This design was run with a modified .lib file in place of the original IHP SG13G2 PDK's. Gate delays, capacitances and power were changed (see the excerpt below), so these are not the results of the original IHP SG13G2. The PDK's .lef, .gds and wire RC files are unchanged.

[src/rtl/hazard_scoreboard_pkg.sv]
// hazard_scoreboard_pkg
// Shared definitions for the MIPS hazard scoreboard and its decoder:
//   - opcode / funct constants for the decoded instruction subset
//   - Tnew / Tuse timing constants (in cycles, counted from entry to E)
//   - stage_entry_t: the {we, wa, tnew} record carried down the pipeline
//   - age_entry(): advances an entry by one stage (saturating Tnew decrement)
// The top-level REG_AW / TNEW_W parameters are expected to equal SB_REG_AW /
// SB_TNEW_W; the entry record is sized from the package values.
package hazard_scoreboard_pkg;

  localparam int SB_REG_AW = 5;
  localparam int SB_TNEW_W = 2;

  // Primary opcodes (instr[31:26])
  localparam logic [5:0] OP_R   = 6'h00;
  localparam logic [5:0] OP_J   = 6'h02;
  localparam logic [5:0] OP_JAL = 6'h03;
  localparam logic [5:0] OP_BEQ = 6'h04;
  localparam logic [5:0] OP_ORI = 6'h0D;
  localparam logic [5:0] OP_LUI = 6'h0F;
  localparam logic [5:0] OP_LW  = 6'h23;
  localparam logic [5:0] OP_SW  = 6'h2B;

  // R-type function codes (instr[5:0])
  localparam logic [5:0] FN_NOP  = 6'h00;
  localparam logic [5:0] FN_JR   = 6'h08;
  localparam logic [5:0] FN_ADDU = 6'h21;
  localparam logic [5:0] FN_SUBU = 6'h23;

  // Cycles until the result exists, measured when the producer enters E
  localparam logic [SB_TNEW_W-1:0] TNEW_NONE = 2'd0;
  localparam logic [SB_TNEW_W-1:0] TNEW_JAL  = 2'd0;
  localparam logic [SB_TNEW_W-1:0] TNEW_ALU  = 2'd1;
  localparam logic [SB_TNEW_W-1:0] TNEW_LW   = 2'd2;

  // Cycles until the consumer actually needs the operand, measured from D
  localparam logic [SB_TNEW_W-1:0] TUSE_BR  = 2'd0;
  localparam logic [SB_TNEW_W-1:0] TUSE_ALU = 2'd1;
  localparam logic [SB_TNEW_W-1:0] TUSE_ST  = 2'd2;

  localparam logic [SB_REG_AW-1:0] RA_ADDR = 5'd31;

  typedef struct packed {
    logic                 we;
    logic [SB_REG_AW-1:0] wa;
    logic [SB_TNEW_W-1:0] tnew;
  } stage_entry_t;

  function automatic stage_entry_t age_entry(input stage_entry_t e);
    stage_entry_t r;
    r = e;
    if (e.tnew != '0) r.tnew = e.tnew - 1'b1;
    return r;
  endfunction

endpackage

[src/rtl/hazard_scoreboard_instr_class_decode.sv]
// instr_class_decode
// Purely combinational classification of one MIPS instruction into the
// scoreboard's view of it. Usable by any stage controller.
// Ports:
//   instr   in   32  instruction word
//   we      out  1   instruction writes a register (never for $0)
//   wa      out  5   destination register (0 when we=0)
//   tnew    out  2   Tnew at entry to E (0 when we=0)
//   use_rs  out  1   rs is read;  tuse_rs out 2  Tuse of rs
//   use_rt  out  1   rt is read;  tuse_rt out 2  Tuse of rt
// Unknown opcodes / functs decode as nop.
module instr_class_decode
  import hazard_scoreboard_pkg::*;
(
  input  logic [31:0]          instr,
  output logic                 we,
  output logic [SB_REG_AW-1:0] wa,
  output logic [SB_TNEW_W-1:0] tnew,
  output logic                 use_rs,
  output logic [SB_TNEW_W-1:0] tuse_rs,
  output logic                 use_rt,
  output logic [SB_TNEW_W-1:0] tuse_rt
);

  logic [5:0]           opcode;
  logic [5:0]           funct;
  logic [SB_REG_AW-1:0] rt_f;
  logic [SB_REG_AW-1:0] rd_f;
  logic                 we_raw;
  logic [SB_REG_AW-1:0] dest;
  logic [SB_TNEW_W-1:0] tnew_raw;

  assign opcode = instr[31:26];
  assign rt_f   = instr[20:16];
  assign rd_f   = instr[15:11];
  assign funct  = instr[5:0];

  // rs address and shamt do not influence classification
  logic unused_bits;
  assign unused_bits = ^{instr[25:21], instr[10:6]};

  always_comb begin
    we_raw   = 1'b0;
    dest     = '0;
    tnew_raw = TNEW_NONE;
    use_rs   = 1'b0;
    tuse_rs  = '0;
    use_rt   = 1'b0;
    tuse_rt  = '0;
    unique case (opcode)
      OP_R: begin
        unique case (funct)
          FN_ADDU, FN_SUBU: begin
            we_raw   = 1'b1;
            dest     = rd_f;
            tnew_raw = TNEW_ALU;
            use_rs   = 1'b1;
            tuse_rs  = TUSE_ALU;
            use_rt   = 1'b1;
            tuse_rt  = TUSE_ALU;
          end
          FN_JR: begin
            use_rs  = 1'b1;
            tuse_rs = TUSE_BR;
          end
          default: ;  // FN_NOP and unknown functs
        endcase
      end
      OP_ORI: begin
        we_raw   = 1'b1;
        dest     = rt_f;
        tnew_raw = TNEW_ALU;
        use_rs   = 1'b1;
        tuse_rs  = TUSE_ALU;
      end
      OP_LW: begin
        we_raw   = 1'b1;
        dest     = rt_f;
        tnew_raw = TNEW_LW;
        use_rs   = 1'b1;
        tuse_rs  = TUSE_ALU;
      end
      OP_SW: begin
        use_rs  = 1'b1;
        tuse_rs = TUSE_ALU;
        use_rt  = 1'b1;
        tuse_rt = TUSE_ST;
      end
      OP_BEQ: begin
        use_rs  = 1'b1;
        tuse_rs = TUSE_BR;
        use_rt  = 1'b1;
        tuse_rt = TUSE_BR;
      end
      OP_LUI: begin
        we_raw   = 1'b1;
        dest     = rt_f;
        tnew_raw = TNEW_ALU;
      end
      OP_JAL: begin
        we_raw   = 1'b1;
        dest     = RA_ADDR;
        tnew_raw = TNEW_JAL;
      end
      default: ;  // OP_J and unknown opcodes
    endcase
  end

  // A write to $0 is architecturally void; drop it so it can never match.
  assign we   = we_raw && (dest != '0);
  assign wa   = we ? dest : '0;
  assign tnew = we ? tnew_raw : '0;

endmodule

[src/rtl/hazard_scoreboard.sv]
// hazard_scoreboard
// Tracks {we, wa, tnew} of the STAGES pipeline stages after D (1 = E,
// STAGES = W) and derives the D-stage stall and forwarding selects.
// Build option: HAZARD_SCOREBOARD_FWD_EN
//   defined   - stall only when Tnew > Tuse, forward from the youngest
//               matching stage once its Tnew reaches 0
//   undefined - no forwarding; stall on any match in stages 1..STAGES-1,
//               the register file's write-first bypass covers stage STAGES
// Ports:
//   clk          in   1       rising-edge clock
//   reset        in   1       synchronous active-high, empties all stages
//   instr_d      in   32      instruction in D
//   valid_d      in   1       instr_d is real (0 = bubble)
//   stall        out  1       hold PC/D, bubble into E (combinational)
//   fwd_rs_sel   out  SEL_W   rs source: 0 = regfile, k = stage k
//   fwd_rt_sel   out  SEL_W   rt source, same encoding
//   reg_write_w  out  1       write enable of stage STAGES
//   wa_w         out  REG_AW  write address of stage STAGES
module hazard_scoreboard
  import hazard_scoreboard_pkg::*;
#(
  parameter  int STAGES = 3,
  parameter  int REG_AW = 5,
  parameter  int TNEW_W = 2,
  localparam int SEL_W  = $clog2(STAGES + 1)
) (
  input  logic              clk,
  input  logic              reset,
  input  logic [31:0]       instr_d,
  input  logic              valid_d,
  output logic              stall,
  output logic [SEL_W-1:0]  fwd_rs_sel,
  output logic [SEL_W-1:0]  fwd_rt_sel,
  output logic              reg_write_w,
  output logic [REG_AW-1:0] wa_w
);

  // ---------------- decode of the D instruction ----------------
  logic                 dec_we;
  logic [SB_REG_AW-1:0] dec_wa;
  logic [SB_TNEW_W-1:0] dec_tnew;
  logic                 dec_use_rs;
  logic [SB_TNEW_W-1:0] dec_tuse_rs;
  logic                 dec_use_rt;
  logic [SB_TNEW_W-1:0] dec_tuse_rt;

  instr_class_decode u_decode (
    .instr   (instr_d),
    .we      (dec_we),
    .wa      (dec_wa),
    .tnew    (dec_tnew),
    .use_rs  (dec_use_rs),
    .tuse_rs (dec_tuse_rs),
    .use_rt  (dec_use_rt),
    .tuse_rt (dec_tuse_rt)
  );

  stage_entry_t dec_entry;
  assign dec_entry = '{we: dec_we, wa: dec_wa, tnew: dec_tnew};

  logic [SB_REG_AW-1:0] rs_addr;
  logic [SB_REG_AW-1:0] rt_addr;
  assign rs_addr = instr_d[25:21];
  assign rt_addr = instr_d[20:16];

  // Operands reading $0 or not read at all never create a hazard.
  logic rs_need;
  logic rt_need;
  assign rs_need = valid_d && dec_use_rs && (rs_addr != '0);
  assign rt_need = valid_d && dec_use_rt && (rt_addr != '0);

  // ---------------- stage registers ----------------
  stage_entry_t stage_q [1:STAGES];
  stage_entry_t stage_d [1:STAGES];

  // ---------------- per-stage address match ----------------
  logic [STAGES:1] rs_hit;
  logic [STAGES:1] rt_hit;

  genvar gi;
  generate
    for (gi = 1; gi <= STAGES; gi++) begin : g_hit
      assign rs_hit[gi] = stage_q[gi].we && (stage_q[gi].wa == rs_addr);
      assign rt_hit[gi] = stage_q[gi].we && (stage_q[gi].wa == rt_addr);
    end
  endgenerate

  // Youngest match wins: scan oldest to youngest so the last hit written
  // is the smallest stage index.
  logic              rs_found;
  logic [SEL_W-1:0]  rs_k;
  logic [TNEW_W-1:0] rs_tnew;
  logic              rt_found;
  logic [SEL_W-1:0]  rt_k;
  logic [TNEW_W-1:0] rt_tnew;

  always_comb begin
    rs_found = 1'b0;
    rs_k     = '0;
    rs_tnew  = '0;
    rt_found = 1'b0;
    rt_k     = '0;
    rt_tnew  = '0;
    for (int k = STAGES; k >= 1; k--) begin
      if (rs_hit[k]) begin
        rs_found = 1'b1;
        rs_k     = SEL_W'(k);
        rs_tnew  = TNEW_W'(stage_q[k].tnew);
      end
      if (rt_hit[k]) begin
        rt_found = 1'b1;
        rt_k     = SEL_W'(k);
        rt_tnew  = TNEW_W'(stage_q[k].tnew);
      end
    end
  end

  // ---------------- hazard resolution ----------------
  logic rs_stall;
  logic rt_stall;

`ifdef HAZARD_SCOREBOARD_FWD_EN
  always_comb begin
    rs_stall   = rs_need && rs_found && (rs_tnew > TNEW_W'(dec_tuse_rs));
    rt_stall   = rt_need && rt_found && (rt_tnew > TNEW_W'(dec_tuse_rt));
    fwd_rs_sel = (rs_need && rs_found && (rs_tnew == '0)) ? rs_k : '0;
    fwd_rt_sel = (rt_need && rt_found && (rt_tnew == '0)) ? rt_k : '0;
  end
`else
  localparam logic [SEL_W-1:0] LAST_STAGE = SEL_W'(STAGES);

  // If the youngest match is not the last stage, some match lies in
  // 1..STAGES-1 and the value cannot be obtained from the register file yet.
  always_comb begin
    rs_stall   = rs_need && rs_found && (rs_k != LAST_STAGE);
    rt_stall   = rt_need && rt_found && (rt_k != LAST_STAGE);
    fwd_rs_sel = '0;
    fwd_rt_sel = '0;
  end

  logic unused_fwd;
  assign unused_fwd = ^{rs_tnew, rt_tnew, dec_tuse_rs, dec_tuse_rt};
`endif

  assign stall = rs_stall || rt_stall;

  // ---------------- pipeline advance ----------------
  always_comb begin
    stage_d[1] = (valid_d && !stall) ? dec_entry : '0;
    for (int k = 2; k <= STAGES; k++) begin
      stage_d[k] = age_entry(stage_q[k-1]);
    end
  end

  always_ff @(posedge clk) begin
    if (reset) begin
      for (int k = 1; k <= STAGES; k++) stage_q[k] <= '0;
    end else begin
      for (int k = 1; k <= STAGES; k++) stage_q[k] <= stage_d[k];
    end
  end

  assign reg_write_w = stage_q[STAGES].we;
  assign wa_w        = REG_AW'(stage_q[STAGES].wa);

endmodule

[config.mk]
export PLATFORM = ihp-sg13g2
export DESIGN_NAME = hazard_scoreboard
export DESIGN_NICKNAME = d
export VERILOG_FILES = /design/src/rtl/hazard_scoreboard_pkg.sv /design/src/rtl/hazard_scoreboard_instr_class_decode.sv /design/src/rtl/hazard_scoreboard.sv
export SDC_FILE = /design/constraint.sdc
export NUM_CORES = 1
export LEC_CHECK = 0
export BUFFER_PORTS_ARGS = -buffer_cell sg13g2_buf_2
export CORE_UTILIZATION = 52
export CTS_BUF_LIST = sg13g2_buf_2 sg13g2_buf_4 sg13g2_buf_8
export DETAILED_ROUTE_END_ITERATION = 7
export LIB_FILES = /design/modified/sg13g2_stdcell_typ_1p20V_25C.lib
export PLACE_DENSITY_LB_ADDON = 0.3
export SETUP_SLACK_MARGIN = 0.05
export SYNTH_ARGS = -nofsm -noshare
export SYNTH_HDL_FRONTEND = slang
export SYNTH_SLANG_ARGS = --single-unit
export TNS_END_PERCENT = 10
[constraint.sdc]
create_clock -name clk -period 1.25 [get_ports clk]
set_clock_uncertainty 0.15 [all_clocks]
set_input_delay 0 -clock clk [delete_from_list [all_inputs] [get_ports clk]]
set_output_delay 0 -clock clk [all_outputs]
set_load 0.005 [all_outputs]
[ihp-sg13g2_excerpts/config.mk]
# Some lines of ihp-sg13g2/config.mk
# The design's config.mk overrides what is set with ?=.
export DONT_USE_CELLS += \
sg13g2_lgcp_1 \
sg13g2_sighold \
sg13g2_slgcp_1 \
sg13g2_dfrbp_2
export CORE_MARGIN ?= 17.5
export PLACE_DENSITY ?= 0.65
export MIN_ROUTING_LAYER    ?= Metal2
export MAX_ROUTING_LAYER    ?= Metal5
[ihp-sg13g2_excerpts/tech.lef]
# Some lines of ihp-sg13g2/lef/sg13g2_tech.lef
LAYER Metal2
  TYPE ROUTING ;
  DIRECTION VERTICAL ;
  PITCH 0.48 ;
  WIDTH 0.20 ;
END Metal2
LAYER Metal3
  TYPE ROUTING ;
  DIRECTION HORIZONTAL ;
  PITCH 0.42 ;
  WIDTH 0.20 ;
END Metal3
LAYER Metal4
  TYPE ROUTING ;
  DIRECTION VERTICAL ;
  PITCH 0.48 ;
  WIDTH 0.20 ;
END Metal4
LAYER Metal5
  TYPE ROUTING ;
  DIRECTION HORIZONTAL ;
  PITCH 0.42 ;
  WIDTH 0.20 ;
END Metal5
# Some lines of ihp-sg13g2/lef/sg13g2_stdcell.lef
SITE CoreSite
  CLASS CORE ;
  SIZE 0.48 BY 3.78 ;
END CoreSite
[ihp-sg13g2_excerpts/setRC.tcl]
# Some lines of ihp-sg13g2/setRC.tcl
# kohm/um and pF/um, for estimates until the routed wires are extracted.
set_layer_rc -layer Metal2 -resistance 2.53519E-03 -capacitance 1.69121E-04
set_layer_rc -layer Metal3 -resistance 1.54329E-03 -capacitance 1.82832E-04
set_layer_rc -layer Metal4 -resistance 6.31424E-04 -capacitance 1.66454E-04
set_layer_rc -layer Metal5 -resistance 6.84051E-04 -capacitance 8.57431E-05
set_wire_rc -signal -resistance 2.07259E-03 -capacitance 1.73072E-04
set_wire_rc -clock -resistance 2.48603E-03 -capacitance 1.44812E-04
[ihp-sg13g2_excerpts/modified/cells.lib]
/* Modified .lib (not the original IHP SG13G2 values) */
/* Excerpt of the modified library that the flow read. Cells: for some kinds of gate, the type with
   the most instances after synthesis (run 1). Some cells of the worst setup path after layout (run
   1) are included. Some of that path's arcs have their delay table, with only the index points near
   the path's slews and loads. Where several tables fit an arc's edges, the slowest sets its delay;
   tables that set no delay on this path are left out. The other tables are samples, cut to their
   first index points. Other cells, attributes and tables are omitted. */
/* /design/modified/sg13g2_stdcell_typ_1p20V_25C.lib (modified) */
library (sg13g2_stdcell_typ_1p20V_25C) {
  delay_model : table_lookup;
  capacitive_load_unit (1,pf);
  leakage_power_unit : "1pW";
  time_unit : "1ns";
  voltage_unit : "1V";
  nom_voltage : 1.2;
  power_lut_template (POWER_7x7ds1) {
    variable_1 : input_transition_time;
    variable_2 : total_output_net_capacitance;
  }
  lu_table_template (TIMING_DELAY_7x7ds1) {
    variable_1 : input_net_transition;
    variable_2 : total_output_net_capacitance;
  }
  power_lut_template (passive_POWER_7x1ds1) {
    variable_1 : input_transition_time;
  }
  cell (sg13g2_a21oi_2) {
    area : 14.5152;
    pin (Y) {
      direction : "output";
      function : "!((A1*A2)+B1)";
      timing () {
        related_pin : "A2";
        timing_sense : negative_unate;
        timing_type : combinational;
        cell_rise (TIMING_DELAY_7x7ds1) {
          index_1 ("0.0186, 0.0966");
          index_2 ("0.001, 0.0468, 0.078");
          values ( \
            "0.0504854, 0.183866, 0.273292", \
            "0.0777631, 0.216667, 0.30622" \
          );
        }
      }
    }
    pin (A1) {
      direction : "input";
      capacitance : 0.00656874;
    }
    pin (A2) {
      direction : "input";
      capacitance : 0.00687072;
    }
    pin (B1) {
      direction : "input";
      capacitance : 0.00637332;
    }
  }
  cell (sg13g2_a221oi_1) {
    area : 14.5152;
    cell_leakage_power : 250.991;
    pin (Y) {
      direction : "output";
      function : "!((A1*A2)+(B1*B2)+C1)";
    }
    pin (A1) {
      direction : "input";
      capacitance : 0.0033522;
    }
    pin (A2) {
      direction : "input";
      capacitance : 0.00339279;
    }
    pin (B1) {
      direction : "input";
      capacitance : 0.00330472;
    }
    pin (B2) {
      direction : "input";
      capacitance : 0.00341327;
    }
    pin (C1) {
      direction : "input";
      capacitance : 0.00322717;
    }
  }
  cell (sg13g2_and2_1) {
    area : 9.072;
    cell_leakage_power : 134.858;
    pin (X) {
      direction : "output";
      function : "(A*B)";
      timing () {
        related_pin : "A";
        timing_sense : positive_unate;
        timing_type : combinational;
        cell_rise (TIMING_DELAY_7x7ds1) {
          index_1 ("0.0186, 0.0966, 0.174");
          index_2 ("0.001, 0.0234");
          values ( \
            "0.0417674, 0.0851017", \
            "0.0620469, 0.105994", \
            "0.0753549, 0.119823" \
          );
        }
      }
    }
    pin (A) {
      direction : "input";
      capacitance : 0.00289852;
    }
    pin (B) {
      direction : "input";
      capacitance : 0.00289118;
    }
  }
  cell (sg13g2_buf_1) {
    area : 7.2576;
    cell_leakage_power : 174.301;
    pin (X) {
      direction : "output";
      function : "A";
    }
    pin (A) {
      direction : "input";
      capacitance : 0.00219549;
    }
  }
  cell (sg13g2_dfrbpq_1) {
    area : 48.9888;
    cell_leakage_power : 755.564;
    pin (Q) {
      direction : "output";
      function : "IQ";
      timing () {
        related_pin : "CLK";
        timing_sense : non_unate;
        timing_type : rising_edge;
        cell_rise (TIMING_DELAY_7x7ds1) {
          index_1 ("0.0186, 0.0966, 0.174");
          index_2 ("0.001, 0.0234, 0.039");
          values ( \
            "0.090661, 0.128502, 0.153626", \
            "0.112452, 0.150627, 0.175818", \
            "0.12734, 0.165445, 0.190629" \
          );
        }
      }
    }
    pin (CLK) {
      direction : "input";
      capacitance : 0.00268659;
      internal_power () {
        rise_power (passive_POWER_7x1ds1) {
          index_1 ("0.0186, 0.0966");
          values ( \
            "0.00894791, 0.00863501" \
          );
        }
      }
    }
    pin (D) {
      direction : "input";
      capacitance : 0.00137703;
    }
    pin (RESET_B) {
      direction : "input";
      capacitance : 0.00493406;
    }
    ff (IQ,IQN) {
      clear : "RESET_B'";
      clocked_on : "CLK";
      next_state : "D";
    }
  }
  cell (sg13g2_dlygate4sd3_1) {
    area : 16.3296;
    pin (X) {
      direction : "output";
      function : "A";
      timing () {
        related_pin : "A";
        timing_sense : positive_unate;
        timing_type : combinational;
        cell_fall (TIMING_DELAY_7x7ds1) {
          index_1 ("0.0186, 0.0966");
          index_2 ("0.001, 0.0234, 0.039");
          values ( \
            "0.337394, 0.410829, 0.447934", \
            "0.37795, 0.451363, 0.487982" \
          );
        }
      }
    }
    pin (A) {
      direction : "input";
      capacitance : 0.0014567;
    }
  }
  cell (sg13g2_inv_1) {
    area : 5.4432;
    cell_leakage_power : 112.776;
    pin (Y) {
      direction : "output";
      function : "!(A)";
      timing () {
        related_pin : "A";
        timing_sense : negative_unate;
        timing_type : combinational;
        cell_rise (TIMING_DELAY_7x7ds1) {
          index_1 ("0.0186, 0.0966");
          index_2 ("0.001, 0.0234");
          values ( \
            "0.0143953, 0.0594278", \
            "0.0278834, 0.0891653" \
          );
        }
      }
    }
    pin (A) {
      direction : "input";
      capacitance : 0.00346961;
    }
  }
  cell (sg13g2_nand2_1) {
    area : 7.2576;
    cell_leakage_power : 129.993;
    pin (Y) {
      direction : "output";
      function : "!(A*B)";
    }
    pin (A) {
      direction : "input";
      capacitance : 0.00274163;
    }
    pin (B) {
      direction : "input";
      capacitance : 0.00282921;
    }
  }
  cell (sg13g2_nand4_1) {
    area : 10.8864;
    pin (Y) {
      direction : "output";
      function : "!(A*B*C*D)";
      timing () {
        related_pin : "C";
        timing_sense : negative_unate;
        timing_type : combinational;
        cell_fall (TIMING_DELAY_7x7ds1) {
          index_1 ("0.0186, 0.0966");
          index_2 ("0.001, 0.0234");
          values ( \
            "0.0562247, 0.182551", \
            "0.0744364, 0.203842" \
          );
        }
      }
    }
    pin (A) {
      direction : "input";
      capacitance : 0.00272748;
    }
    pin (B) {
      direction : "input";
      capacitance : 0.00285982;
    }
    pin (C) {
      direction : "input";
      capacitance : 0.00287762;
    }
    pin (D) {
      direction : "input";
      capacitance : 0.00284937;
    }
  }
  cell (sg13g2_nor2b_1) {
    area : 9.072;
    cell_leakage_power : 139.376;
    pin (Y) {
      direction : "output";
      function : "!(A+!B_N)";
      internal_power () {
        related_pin : "B_N";
        rise_power (POWER_7x7ds1) {
          index_1 ("0.0186, 0.0966, 0.174");
          index_2 ("0.001, 0.0234");
          values ( \
            "0.0028378, 0.00294658", \
            "0.002773, 0.00291224", \
            "0.00275131, 0.0028792" \
          );
        }
      }
    }
    pin (A) {
      direction : "input";
      capacitance : 0.00429752;
    }
    pin (B_N) {
      direction : "input";
      capacitance : 0.00333092;
    }
  }
  cell (sg13g2_nor4_1) {
    area : 10.8864;
    pin (Y) {
      direction : "output";
      function : "!(A+B+C+D)";
      timing () {
        related_pin : "C";
        timing_sense : negative_unate;
        timing_type : combinational;
        cell_rise (TIMING_DELAY_7x7ds1) {
          index_1 ("0.0186, 0.0966");
          index_2 ("0.001, 0.0234");
          values ( \
            "0.0732235, 0.273411", \
            "0.0911745, 0.29279" \
          );
        }
      }
    }
    pin (A) {
      direction : "input";
      capacitance : 0.00439052;
    }
    pin (B) {
      direction : "input";
      capacitance : 0.00441441;
    }
    pin (C) {
      direction : "input";
      capacitance : 0.00436933;
    }
    pin (D) {
      direction : "input";
      capacitance : 0.00416391;
    }
  }
  cell (sg13g2_o21ai_1) {
    area : 9.072;
    cell_leakage_power : 141.837;
    pin (Y) {
      direction : "output";
      function : "!((A1+A2)*B1)";
      timing () {
        related_pin : "A1";
        timing_sense : negative_unate;
        timing_type : combinational;
        cell_rise (TIMING_DELAY_7x7ds1) {
          index_1 ("0.0186, 0.0966");
          index_2 ("0.001, 0.0234, 0.039");
          values ( \
            "0.0528048, 0.176665, 0.261477", \
            "0.0753252, 0.202265, 0.287301" \
          );
        }
      }
    }
    pin (A1) {
      direction : "input";
      capacitance : 0.00485503;
    }
    pin (A2) {
      direction : "input";
      capacitance : 0.00481046;
    }
    pin (B1) {
      direction : "input";
      capacitance : 0.00462187;
    }
  }
  cell (sg13g2_or2_1) {
    area : 9.072;
    cell_leakage_power : 128.682;
    pin (X) {
      direction : "output";
      function : "(A+B)";
      timing () {
        related_pin : "A";
        timing_sense : positive_unate;
        timing_type : combinational;
        cell_rise (TIMING_DELAY_7x7ds1) {
          index_1 ("0.0186, 0.0966");
          index_2 ("0.001, 0.0234");
          values ( \
            "0.057494, 0.124788", \
            "0.095401, 0.163229" \
          );
        }
      }
    }
    pin (A) {
      direction : "input";
      capacitance : 0.00320937;
    }
    pin (B) {
      direction : "input";
      capacitance : 0.00298626;
    }
  }
  cell (sg13g2_tiehi) {
    area : 7.2576;
    cell_leakage_power : 98.1317;
    pin (L_HI) {
      direction : "output";
      function : "1";
    }
  }
  cell (sg13g2_xor2_1) {
    area : 14.5152;
    cell_leakage_power : 210.691;
    pin (X) {
      direction : "output";
      function : "(A^B)";
      timing () {
        related_pin : "A";
        timing_sense : positive_unate;
        timing_type : combinational;
        when : "!B";
        cell_fall (TIMING_DELAY_7x7ds1) {
          index_1 ("0.0186, 0.0966");
          index_2 ("0.001, 0.0234");
          values ( \
            "0.0604833, 0.102941", \
            "0.0804416, 0.123599" \
          );
        }
      }
      internal_power () {
        related_pin : "B";
        rise_power (POWER_7x7ds1) {
          index_1 ("0.0186, 0.0966");
          index_2 ("0.001, 0.0234, 0.039");
          values ( \
            "0.00519508, 0.00488897, 0.00473072", \
            "0.00468561, 0.00464502, 0.00454278" \
          );
        }
      }
    }
    pin (A) {
      direction : "input";
      capacitance : 0.00695178;
    }
    pin (B) {
      direction : "input";
      capacitance : 0.00621409;
    }
  }
}
The following results are with the modified .lib, not the original.
Word level (Yosys, flattened, before mapping)
Memories as Yosys holds them, arrays and structs flattened. Index checks and enable logic that the tools add are counted.

Register bits after elaboration: 0. Memory bits (writable): 24. Input bits: 35. Output and inout bits: 11. Word-level logic and storage cells: 86. Memories kept: 1.

Memories: stage_q (depth 3, width 8, read ports 3, clocked after Yosys merged registers in 0, wr ports 3, line hazard_scoreboard.sv:73) `stage_entry_t stage_q [1:STAGES];`.

$add $sub $neg: 2. Equality and inequality tests: 17. Mux-type cells: 32. Bitwise logic cells: 3. Reduce and logical (&&, ||, !) cells: 31.

Operator list (count): 2-to-1 mux 8 bit (4); == test 5 bit (6); == test 6 bit (second input constant) (4); == test 6 x 4 -> 1 bit (second input constant) (3); 2-to-1 mux 2 bit (9); logical AND 1 bit (16); case mux 5 bit (3 select lines) (1); nonzero test 5 bit (3); 2-to-1 mux 1 bit (12); 2-to-1 mux 5 bit (2); OR reduction 4 bit (2); == test 6 x 2 -> 1 bit (second input constant) (1); == test 6 x 3 -> 1 bit (second input constant) (1); zero test 6 bit (1); case mux 1 bit (2 select lines) (3); case mux 2 bit (3 select lines) (1); OR reduction 2 bit (3); OR reduction 3 bit (2); inequality test 2 bit (second input constant) (2); nonzero test 2 bit (2); subtractor 2 x 1 -> 2 bit (second input constant) (2); bitwise OR 1 bit (3); zero test 1 bit (1); logical OR 1 bit (1).

Depth between registers and ports, before layout
Gate-level depths: netlist (run 1).

Depth in word-level cells: 13. Depth in mapped cells: 6. Depth with buffers taken out: 6.

Cells and area by module
Synthesis (run 1) repeated with hierarchy kept, for this count alone.

Cell total of the unflattened synthesis: 146. Area total of the unflattened synthesis: 2170.0 um2.

By module, submodules not included: hazard_scoreboard (times used 1, cells an instance 87, area each 1614.8 um2); instr_class_decode (times used 1, cells an instance 59, area each 555.2 um2).

Worst setup path before layout (run 1)
OpenSTA, ideal clock, no wires.

Kind: register -> register. Start point: register stage_q[0][18] (netlist name). End point: register stage_q[0][10] (netlist name). Arrival time: 0.754 ns. Path slack: 0.280 ns. Stages on the path, launching flop included: 7. Buffers on the path: 0. Period minus slack after synthesis: 0.970 ns. Cell sequence: dfrbpq_1 -> or2_1 -> a221oi_1 -> nand2_1 -> a221oi_1 -> o21ai_1 -> and2_1.

Worst setup path after layout (run 1)
Start point: input instr_d[17]. End point: output stall.

Cells in the longest elaborated chain, start to end: 8. Elaborated cells on any way between the ends: 18.

RTL lines: start: declaration (line hazard_scoreboard.sv:29) `input logic [31:0] instr_d,`; == test 5 bit (line hazard_scoreboard.sv:84) `assign rt_hit[gi] = stage_q[gi].we && (stage_q[gi].wa == rt_addr);`; logical AND 1 bit (line hazard_scoreboard.sv:84); 2-to-1 mux 2 bit / 2-to-1 mux 1 bit (equally long branches) (3 in a row) (line hazard_scoreboard.sv:110) `if (rt_hit[k]) begin`; inequality test 2 bit / logical AND 1 bit (equally long branches) (line hazard_scoreboard.sv:136) `rt_stall = rt_need && rt_found && (rt_k != LAST_STAGE);`; logical AND 1 bit * (line hazard_scoreboard.sv:136); logical OR 1 bit * (line hazard_scoreboard.sv:145) `assign stall = rs_stall || rt_stall;`; end: declaration (line hazard_scoreboard.sv:31) `output logic stall,`.

Mark *: on every way between the ends. The rest lies on a longest branch, timed or not.

The excerpt's cells in the synthesized netlist (run 1)
Cells by type: dfrbpq_1 (count 18, total area 881.8 um2); xor2_1 (count 16, total area 232.2 um2); nor2b_1 (count 13, total area 117.9 um2); inv_1 (count 10, total area 54.4 um2); nor4_1 (count 9, total area 98.0 um2); a221oi_1 (count 8, total area 116.1 um2); nand2_1 (count 7, total area 50.8 um2); and2_1 (count 6, total area 54.4 um2); o21ai_1 (count 5, total area 45.4 um2); buf_1 (count 5, total area 36.3 um2); nand4_1 (count 4, total area 43.5 um2); or2_1 (count 4, total area 36.3 um2); tiehi (count 1, total area 7.3 um2); other types (11) (count 24, total area 243.1 um2); total (count 130, total area 2017.6 um2).

Slew, load and delay along the final worst setup path (run 1)
Extracted parasitics: loads include the wires, and delays are computed at the effective capacitance, not at the whole load.

Kind: input -> output. Arrival at the input port: 0.0000 ns.

Arc by arc: dlygate4sd3_1 (pins A->X, edges fall->fall, input wire delay 0.0000 ns, slew at the input 0.0001 ns, fanout 1, load 0.0050 pF, arc delay 0.3408 ns); buf_2 (pins A->X, edges fall->fall, input wire delay 0.0000 ns, slew at the input 0.0398 ns, fanout 4, load 0.0273 pF, arc delay 0.0997 ns); xor2_1 (pins A->X, edges fall->fall, input wire delay 0.0005 ns, slew at the input 0.0506 ns, fanout 1, load 0.0057 pF, arc delay 0.0776 ns); nor4_1 (pins C->Y, edges fall->rise, input wire delay 0.0000 ns, slew at the input 0.0395 ns, fanout 1, load 0.0039 pF, arc delay 0.1038 ns); nand4_1 (pins C->Y, edges rise->fall, input wire delay 0.0000 ns, slew at the input 0.0946 ns, fanout 2, load 0.0091 pF, arc delay 0.1207 ns); a21o_1 (pins A1->X, edges fall->fall, input wire delay 0.0001 ns, slew at the input 0.0951 ns, fanout 1, load 0.0079 pF, arc delay 0.1398 ns); a21oi_2 (pins A2->Y, edges fall->rise, input wire delay 0.0000 ns, slew at the input 0.0404 ns, fanout 1, load 0.0052 pF, arc delay 0.0706 ns); buf_2 (pins A->X, edges rise->rise, input wire delay 0.0001 ns, slew at the input 0.0483 ns, fanout 1, load 0.0068 pF, arc delay 0.0745 ns).

Arrival time: 1.0285 ns. Required time: 1.1000 ns. Path slack: 0.0715 ns.

The following results are with the modified .lib, not the original.
==> results of run 1 <==
metrics by stage:
| stage | total power [mW] | hold slack (ns) | worst slack (ns) | utilization (%) |
|---|---|---|---|---|
| after detailed placement | 0.7550 | -0.007840 | 0.1825 | 65.70 |
| after global routing | 1.054 | 0.02660 | 0.01752 | 74.47 |
| after floorplan | 0.6951 | -0.1169 | 0.2797 | - |
| final | 1.010 | 0.01327 | 0.07150 | 74.47 |
| after CTS | 1.008 | 0.002369 | 0.06121 | 73.50 |
| after global placement | 0.7489 | -0.01215 | 0.1951 | 65.70 |
cell families after synthesis:
family	share of synthesized area, %
DFF	43.71
AOI/OAI and AO/OA	11.33
and+or+nand+nor	26.80
buffers and inverters	4.496
other	0.7194
xor gates and xnor gates	12.95
metal layers:
metal	part of all wire (%)	track usage [%]	vias up	wire, um
Metal3	40	9.528	49	1793
Metal1	-	-	589	-
Metal4	5.6	0	0	252
Metal2	54	18.42	466	2440
Metal5	0	0	-	0
critical path, delay by kind of cell:
family / cells / cell delay, ns
simple gates: 2 / 0.22
compound gates: 2 / 0.21
xor+xnor: 1 / 0.08
buf+inv: 3 / 0.51
cells in the mapped netlist, types with 3 or more instances:
cell / n / area, sq um
nor2_1: 7 / 50.80
and2_1: 6 / 54.43
a21o_1: 3 / 38.10
o21ai_1: 5 / 45.36
inv_1: 10 / 54.43
a221oi_1: 8 / 116.1
dfrbpq_1: 18 / 881.8
nand2_1: 7 / 50.80
nand4_1: 4 / 43.55
buf_1: 5 / 36.29
nor4_1: 9 / 97.98
nor2b_1: 13 / 117.9
or2_1: 4 / 36.29
xor2_1: 16 / 232.2
nand2b_1: 3 / 27.22
worst paths after layout:
check | startpoint | to | slack (ns) | depth (start not counted)
hold reg to reg | stage_q[0][15] | stage_q[0][23] | 0.04 | 2
setup / recovery | instr_d[17] | stall | 0.07 | 8
setup reg to reg | stage_q[0][10] | stage_q[0][14] | 0.10 | 8
hold / removal | instr_d[16] | stage_q[0][15] | 0.01 | 6
area by class of cell:
class / instances / area share [%]
tie cells: 22 / 5.725
repair buffers: 54 / 21.21
clock buffers: 7 / 2.277
flip-flops and latches: 18 / 31.69
inverters: 10 / 1.952
multi-input cells: 95 / 37.15
power by group through the flow:
| stage | clock [mW] | sequential [mW] | combinational (mW) |
|---|---|---|---|
| 2_1_floorplan | 0 | 0.645 | 0.0501 |
| 3_3_place_gp | 0 | 0.646 | 0.103 |
| 3_5_place_dp | 0 | 0.646 | 0.109 |
| 4_1_cts | 0.239 | 0.636 | 0.134 |
| 5_1_grt | 0.265 | 0.635 | 0.155 |
| 6_report | 0.231 | 0.636 | 0.143 |
layout by cell type, fill, tap and decap left out, drive strengths merged:
cell type	Yosys	final
buf	5	47
tiehi	1	18
dfrbpq	18	18
xor2	16	16
dlygate4sd3	0	14
nor2b	13	13
inv	10	10
nor4	9	9
a221oi	8	8
nor2	7	7
nand2	7	7
and2	6	6
o21ai	5	5
nand4	4	4
or2	4	4
tielo	1	4
a21o	3	3
nand2b	3	3
nand3b	2	2
xnor2	2	2
a21oi	2	2
nand3	1	1
and3	1	1
a22oi	1	1
or4	1	1
timing repair:
item,CTS,global route
resized for setup,0,2
setup buffers,0,3
endpoints found under the hold margin,10,0
setup endpoints to repair,0,2
hold buffers,14,0
==> results.cfg, run 1 <==
[worst_hold_path]
hold_path_class = in -> reg

[job]
max_cap_violations = 0

[global_route]
grt_usage_pct = 6.686
antenna_found_initial = 0
grt_max_degree = 9
grt_overflow_total = 0
grt_pass1_wl_mm = 6.840
grt_pass1_vias = 1067

[floorplan]
initial_core_util_pct = 53.88
tap_cells = 0
die_h_um = 97.29
num_io_pins = 46
dieArea_sq_um = 9465
die_w_um = 97.29
rows = 16
core_sq_um = 3745

[routing]
routed_via_density = 5.359
antenna_left = 0
routedWlPerCell_um = 21.78
vias = 1104
first_pass_iters = 4
routed_wl_mm = 4.486
first_iter_violations = 77
drc_errors = 0

[pwr]
vdd_ir_drop_max_mv = 2.404
p_leak_nw = 121.8
power_frac_clock_pct = 22.9
p_seq_share_pct = 63.0
p_switching_mw = 0.1930
internal-power_mw = 0.8168
sw_frac_of_total_pct = 19.11
power.density_nw_per_um2 = 362.1
comb_power_share_pct = 14.1

[timing]
post-route-min-period_ns = 1.179
hold_viol_final = 0
rsz0062_at_grt = yes
setup_tns_ns = 0
setup_viol = 0
drv_fanout = 0
fmax_ghz = 0.8485
slew_viol_final = 0
max_slew_margin_pct = 82.32
tightest_slew_ns = 0.4434
post-route-period-util_pct = 94.28

[layout]
largest_register_ffs = 18
fillers = 172
top_regs = stage_q x18
drive_above_1_share_pct = 22.33
nNetsFinal = 241
syn2layout_area_growth_pct = 38.22
fin_area_sq_um = 2789
regMostFlops = stage_q
fin_cells = 206
multiInputGateArea_sq_um = 1036
regArea_sq_um = 883.6
diodes = 0

[synthesis]
synth.distinct_cells = 24
netlist_area_sq_um = 2018
yosys_register_bits = 18
ys_seq_area_share_pct = 43.71
synth-main-ff-cell = dfrbpq_1
synth_warnings = 2
synth_area_per_cell_sq_um = 15.52
synth_cells = 130

[setup_path]
crit_type = in -> out
startpoint_type = input pin
cp-end-kind = output port
worst_ep_arrival_time_ns = 1.03
path_cells = dlygate4sd3_1 -> buf_2 -> xor2_1 -> nor4_1 -> nand4_1 -> a21o_1 -> a21oi_2 -> buf_2
critPathMaxFanout = 4
cpMaxStageDelayCell = dlygate4sd3_1
slowest_delay_ns = 0.34
required_ns = 1.10
cpMostUsedCell = buf_2

[placement]
dp.cells = 182
hpwl_mm = 3.409
placedInstanceArea_sq_um = 2460
routabilityCongestion = 0.5246
io_buffer_count = 36

[clocking]
cts_sinks = 18
root_buffer = buf_2
clk_pin_slew_ns = 0.06
cts_tree = built
htreeDepth = 2
cts_made_buffers = 5
clock_path_buffers = 2
clock_latency_ns = 0.17

[status]
status = finished clean
No activity file was read; power rests on OpenSTA's default activity.
==> run 2: changes to the inputs <==
--- a/config.mk
+++ b/config.mk
@@ -5,8 +5,10 @@
 export SDC_FILE = /design/constraint.sdc
 export NUM_CORES = 1
 export LEC_CHECK = 0
+export ABC_AREA = 1
 export BUFFER_PORTS_ARGS = -buffer_cell sg13g2_buf_2
-export CORE_UTILIZATION = 52
+export CORE_MARGIN = 17
+export CORE_UTILIZATION = 53
 export CTS_BUF_LIST = sg13g2_buf_2 sg13g2_buf_4 sg13g2_buf_8
 export DETAILED_ROUTE_END_ITERATION = 7
 export LIB_FILES = /design/modified/sg13g2_stdcell_typ_1p20V_25C.lib
The following results are with the modified .lib, not the original.
==> results.cfg, run 2 <==
[status]
status = finished clean

[floorplan]
num_io_pins = 46
die_w_um = 99.00
core_sq_um = 3890
dieArea_sq_um = 9800
die_h_um = 99.00
rows = 16
tap_cells = 0
initial_core_util_pct = 57.56

[synthesis]
synth.distinct_cells = 20
synth_area_per_cell_sq_um = 12.17
ys_seq_area_share_pct = 39.38
yosys_register_bits = 18
synth_warnings = 2
synth-main-ff-cell = dfrbpq_1
yosys-top-cells-count = nand2_1 (40), nor2_1 (30), inv_1 (26), nand3_1 (22), dfrbpq_1 (18)
netlist_area_sq_um = 2239
synth_cells = 184
yosysTopAreaCell = dfrbpq_1
synth_top_area_share_pct = 39.38
yosys-top-cells-area = dfrbpq_1 (39%), nand2_1 (13%), nor2_1 (9.7%), nand3_1 (8.9%), xor2_1 (7.1%)
yosysMostFrequentCell = nand2_1

[timing]
post-route-period-util_pct = 89.83
setup_viol = 0
max_slew_margin_pct = 93.40
drv_fanout = 0
tightest_slew_ns = 0.1654
rsz0062_at_grt = no
post-route-min-period_ns = 1.123
slew_viol_final = 0
fmax_ghz = 0.8906
hold_viol_final = 0
setup_tns_ns = 0

[routing]
vias = 1254
metal4_length_um = 302
first_pass_iters = 4
wirelength_metal2_mm = 2.584
routed_via_density = 4.842
top_layer_used = Metal4
first_iter_violations = 134
routedWlPerCell_um = 17.88
metal3RoutedLength_mm = 1.745
routed_wl_mm = 4.631
drc_errors = 0
antenna_left = 0

[clocking]
cts_sinks = 18
cts_made_buffers = 5
clk_pin_slew_ns = 0.05
htreeDepth = 2
root_buffer = buf_2
clock_path_buffers = 2
cts_tree = built
clock_latency_ns = 0.17

[placement]
routabilityCongestion = 0.5358
io_buffer_count = 36
hpwl_mm = 3.563

[global_route]
grt_pass1_vias = 1198
grt_overflow_total = 0
grt_usage_pct = 6.983
grt_max_degree = 8
antenna_found_initial = 0
grt_pass1_wl_mm = 7.315

[setup_path]
slowest_delay_ns = 0.34
reg2regPathDepth = 11
critPathMaxFanout = 3
path_cells = inv_1 -> nand2_1 -> nor2b_1 -> nand3_1 -> nand2_1 -> nand2_1 -> inv_1 -> nand2_2 -> nand3_1 -> nor2_1 -> dlygate4sd3_1
worst_ep_arrival_time_ns = 1.08
cpMaxStageDelayCell = dlygate4sd3_1
cp-end-kind = flip-flop
crit_type = reg -> reg
required_ns = 1.20
startpoint_type = flip-flop
cpMostUsedCell = nand2_1

[job]
max_cap_violations = 0

[layout]
largest_register_ffs = 18
regArea_sq_um = 881.8
final_cell_mix = buf_2 (43), nand2_1 (40), nor2_1 (30)
layout_commonest_cell = buf_2
drive_above_1_share_pct = 20.85
multiInputGateArea_sq_um = 1150
top_regs = stage_q x18
fillers = 186
nNetsFinal = 294
diodes = 0
syn2layout_area_growth_pct = 34.28
regMostFlops = stage_q
fin_util_pct = 77.29

[worst_hold_path]
hold_path_class = in -> reg
worstHoldPathCells = 8

[pwr]
power.density_nw_per_um2 = 331.3
p_leak_nw = 115.3
vdd_ir_drop_max_mv = 12.01
==> run 2: final timing paths <==
kind | start | end | slack [ns]
worst max-delay path | stage_q[0][18] | stage_q[0][12] | 0.13
worst min-delay path | instr_d[22] | stage_q[0][14] | 0.03
worst max register to register | stage_q[0][18] | stage_q[0][12] | 0.13
worst min register to register | stage_q[0][15] | stage_q[0][23] | 0.03
==> run 2: logic make-up (layout without fill, tap and decap cells) <==
group                     count (synthesis)  count (layout)  share of synthesized area, %
buffers and inverters                    33              88                         8.590
other                                     2              22                        0.6483
xor gates and xnor gates                 11              11                         7.131
and+or+nand+nor                         120             120                         44.25
DFF                                      18              18                         39.38
==> run 2: repair_timing <==
action,CTS,global route
gates resized for setup,0,0
hold buffers,16,0
endpoints found under the hold margin,11,0
setup buffers,0,0
==> run 2: power by group <==
part           switching, mW  internal, mW  total, mW
clock                  0.114         0.113      0.227
sequential           0.00178         0.632      0.634
combinational         0.0714        0.0641      0.136
total                  0.187         0.809      0.996
==> run 2: cell type report <==
cell class / count / share of cell area (%)
multi-input cells: 131 / 38.26
flip-flops and latches: 18 / 29.33
repair buffers: 53 / 19.79
tie cells: 22 / 5.311
inverters: 28 / 5.190
clock buffers: 7 / 2.112
==> run 2: critical path, delay by kind of cell (launching register included) <==
kind / cells / cell delay (ns)
buffers and inverters: 3 / 0.39
and+or+nand+nor: 8 / 0.38
DFF: 1 / 0.12
==> run 2: metal layers <==
metal,vias to the layer above,GRT usage (%)
Metal3,52,8.739
Metal5,-,0
Metal2,507,20.22
Metal1,695,-
Metal4,0,0.5081
==> run 2: metrics by stage <==
stage / hold slack, ns / instance area, sq um / setup slack [ns] / total power [mW] / cells
global route: 0.02983 / 3006 / 0.06503 / 1.037 / 259
detailed placement: 0.003169 / 2682 / 0.4273 / 0.7526 / 236
floorplan: -0.1149 / 2384 / 0.5108 / 0.6977 / 204
CTS: 0.007018 / 3006 / 0.1363 / 1.000 / 259
global placement: 0.0006293 / 2682 / 0.4304 / 0.7505 / 236
finish: 0.02896 / 3006 / 0.1271 / 0.9961 / 259
==> run 3: changes to the inputs <==
--- a/config.mk
+++ b/config.mk
@@ -6,11 +6,11 @@
 export NUM_CORES = 1
 export LEC_CHECK = 0
 export ABC_AREA = 1
-export BUFFER_PORTS_ARGS = -buffer_cell sg13g2_buf_2
-export CORE_MARGIN = 17
-export CORE_UTILIZATION = 53
+export CORE_AREA = 17 17 80 83
 export CTS_BUF_LIST = sg13g2_buf_2 sg13g2_buf_4 sg13g2_buf_8
 export DETAILED_ROUTE_END_ITERATION = 7
+export DIE_AREA = 0 0 97 100
+export DONT_BUFFER_PORTS = 1
 export LIB_FILES = /design/modified/sg13g2_stdcell_typ_1p20V_25C.lib
 export PLACE_DENSITY_LB_ADDON = 0.3
 export SETUP_SLACK_MARGIN = 0.05
The following results are with the modified .lib, not the original.
==> results.cfg, run 3 (same netlist as run 2, synthesis figures left out) <==
[status]
status = complete, but fails checks
violations = hold timing

[job]
max_cap_violations = 0

[setup_path]
reg2reg_slack_ns = 0.12
required_ns = 1.21
cp-end-kind = flip-flop
worst_ep_arrival_time_ns = 1.16
crit_start = instr_d[28]
startpoint_type = input pin
r2r-start = stage_q[0][21]
critPathMaxFanout = 4
crit_type = in -> reg

[layout]
regMostFlops = stage_q
final_cell_mix = nand2_1 (38), nor2_1 (29), inv_1 (25), dlygate4sd3_1 (25), nand3_1 (22)
layout_commonest_cell = nand2_1
drive_above_1_share_pct = 9.283
fin_util_pct = 76.97
largest_register_ffs = 18
diodes = 0
fin_area_sq_um = 2905
syn2layout_area_growth_pct = 29.74
top_regs = stage_q x18
nNetsFinal = 272
fillers = 174
fin_cells = 237

[routing]
routed_wl_mm = 5.052
first_pass_iters = 4
routedWlPerCell_um = 21.32
metal4_length_um = 517
top_layer_used = Metal5
drc_errors = 0
routed_via_density = 5.257
wirelength_metal2_mm = 2.601
vias = 1246
first_iter_violations = 80
metal3RoutedLength_mm = 1.919
antenna_left = 0

[pwr]
power.density_nw_per_um2 = 336.3
p_total_mw = 0.9770
p_leak_nw = 112.4
vdd_ir_drop_max_mv = 2.178

[timing]
drv_fanout = 0
timing.final.ws_setup_ns = 0.04523
post-route-min-period_ns = 1.205
setup_tns_ns = 0
fmax_ghz = 0.8300
hold_viol_final = 1
tightest_slew_ns = 0.1732
rsz0062_at_grt = yes
slew_viol_final = 0
max_slew_margin_pct = 93.09
setup_viol = 0
post-route-period-util_pct = 96.38
hold_ws_ns = -0.02384

[global_route]
antenna_found_initial = 0
grt_max_degree = 14
grt_usage_pct = 7.689
grt_overflow_total = 0
grt_pass1_vias = 1214
grt_pass1_wl_mm = 7.862

[placement]
placedInstanceArea_sq_um = 2348
dp.cells = 199
hpwl_mm = 3.519
io_buffer_count = 0
routabilityCongestion = 0.5402
dpl_worst_slack_ns = 0.4260

[clocking]
root_buffer = buf_2
cts_sinks = 18
cts_tree = built
clock_latency_ns = 0.17
cts_made_buffers = 5
clock_path_buffers = 2
clk_pin_slew_ns = 0.04
htreeDepth = 2

[floorplan]
die_w_um = 97
num_io_pins = 46
initial_core_util_pct = 59.33
rows = 16
core_sq_um = 3774
die_h_um = 100
dieArea_sq_um = 9700
tap_cells = 0

[worst_hold_path]
hold_path_class = in -> reg
min_from = instr_d[26]
run 3: routing by layer:
metal / GRT usage (%) / up-vias
Metal5: 0 / -
Metal4: 0.8524 / 3
Metal3: 10.18 / 77
Metal2: 21.63 / 516
Metal1: - / 650
run 3: what timing repair did:
action / 4_1_cts / 5_1_grt
endpoints found under the hold margin: 19 / 1
hold buffers: 28 / 2
gates resized for setup: 0 / 8
endpoints found under the setup margin: 0 / 5
setup buffers: 0 / 0
run 3: power by group:
| group | switching [mW] | internal, mW | total (mW) |
|---|---|---|---|
| registers | 0.00196 | 0.632 | 0.634 |
| logic | 0.0561 | 0.0582 | 0.114 |
| clock network | 0.116 | 0.113 | 0.229 |
| total | 0.174 | 0.803 | 0.977 |
run 3: final timing paths:
path              depth (start not counted)              to
setup / recovery                          9  stage_q[0][11]
setup reg to reg                         12  stage_q[0][14]
hold / removal                            7  stage_q[0][12]
hold reg to reg                           1  stage_q[0][31]
run 3: layout make-up:
cell class | count | area, sq um | area share (%)
tie cells | 22 | 159.7 | 5.497
flip-flops and latches | 18 | 881.8 | 30.36
inverters | 28 | 157.9 | 5.434
clock buffers | 7 | 63.50 | 2.186
multi-input cells | 131 | 1161 | 39.97
repair buffers | 31 | 480.8 | 16.55
run 3: critical path, stage by stage:
cell,delay [ns]
dlygate4sd3_1,0.34
nor2_2,0.04
nand2b_1,0.06
dlygate4sd3_1,0.39
nand3_1,0.10
nor2_1,0.07
nand3_1,0.09
nand3_1,0.06
inv_1,0.02
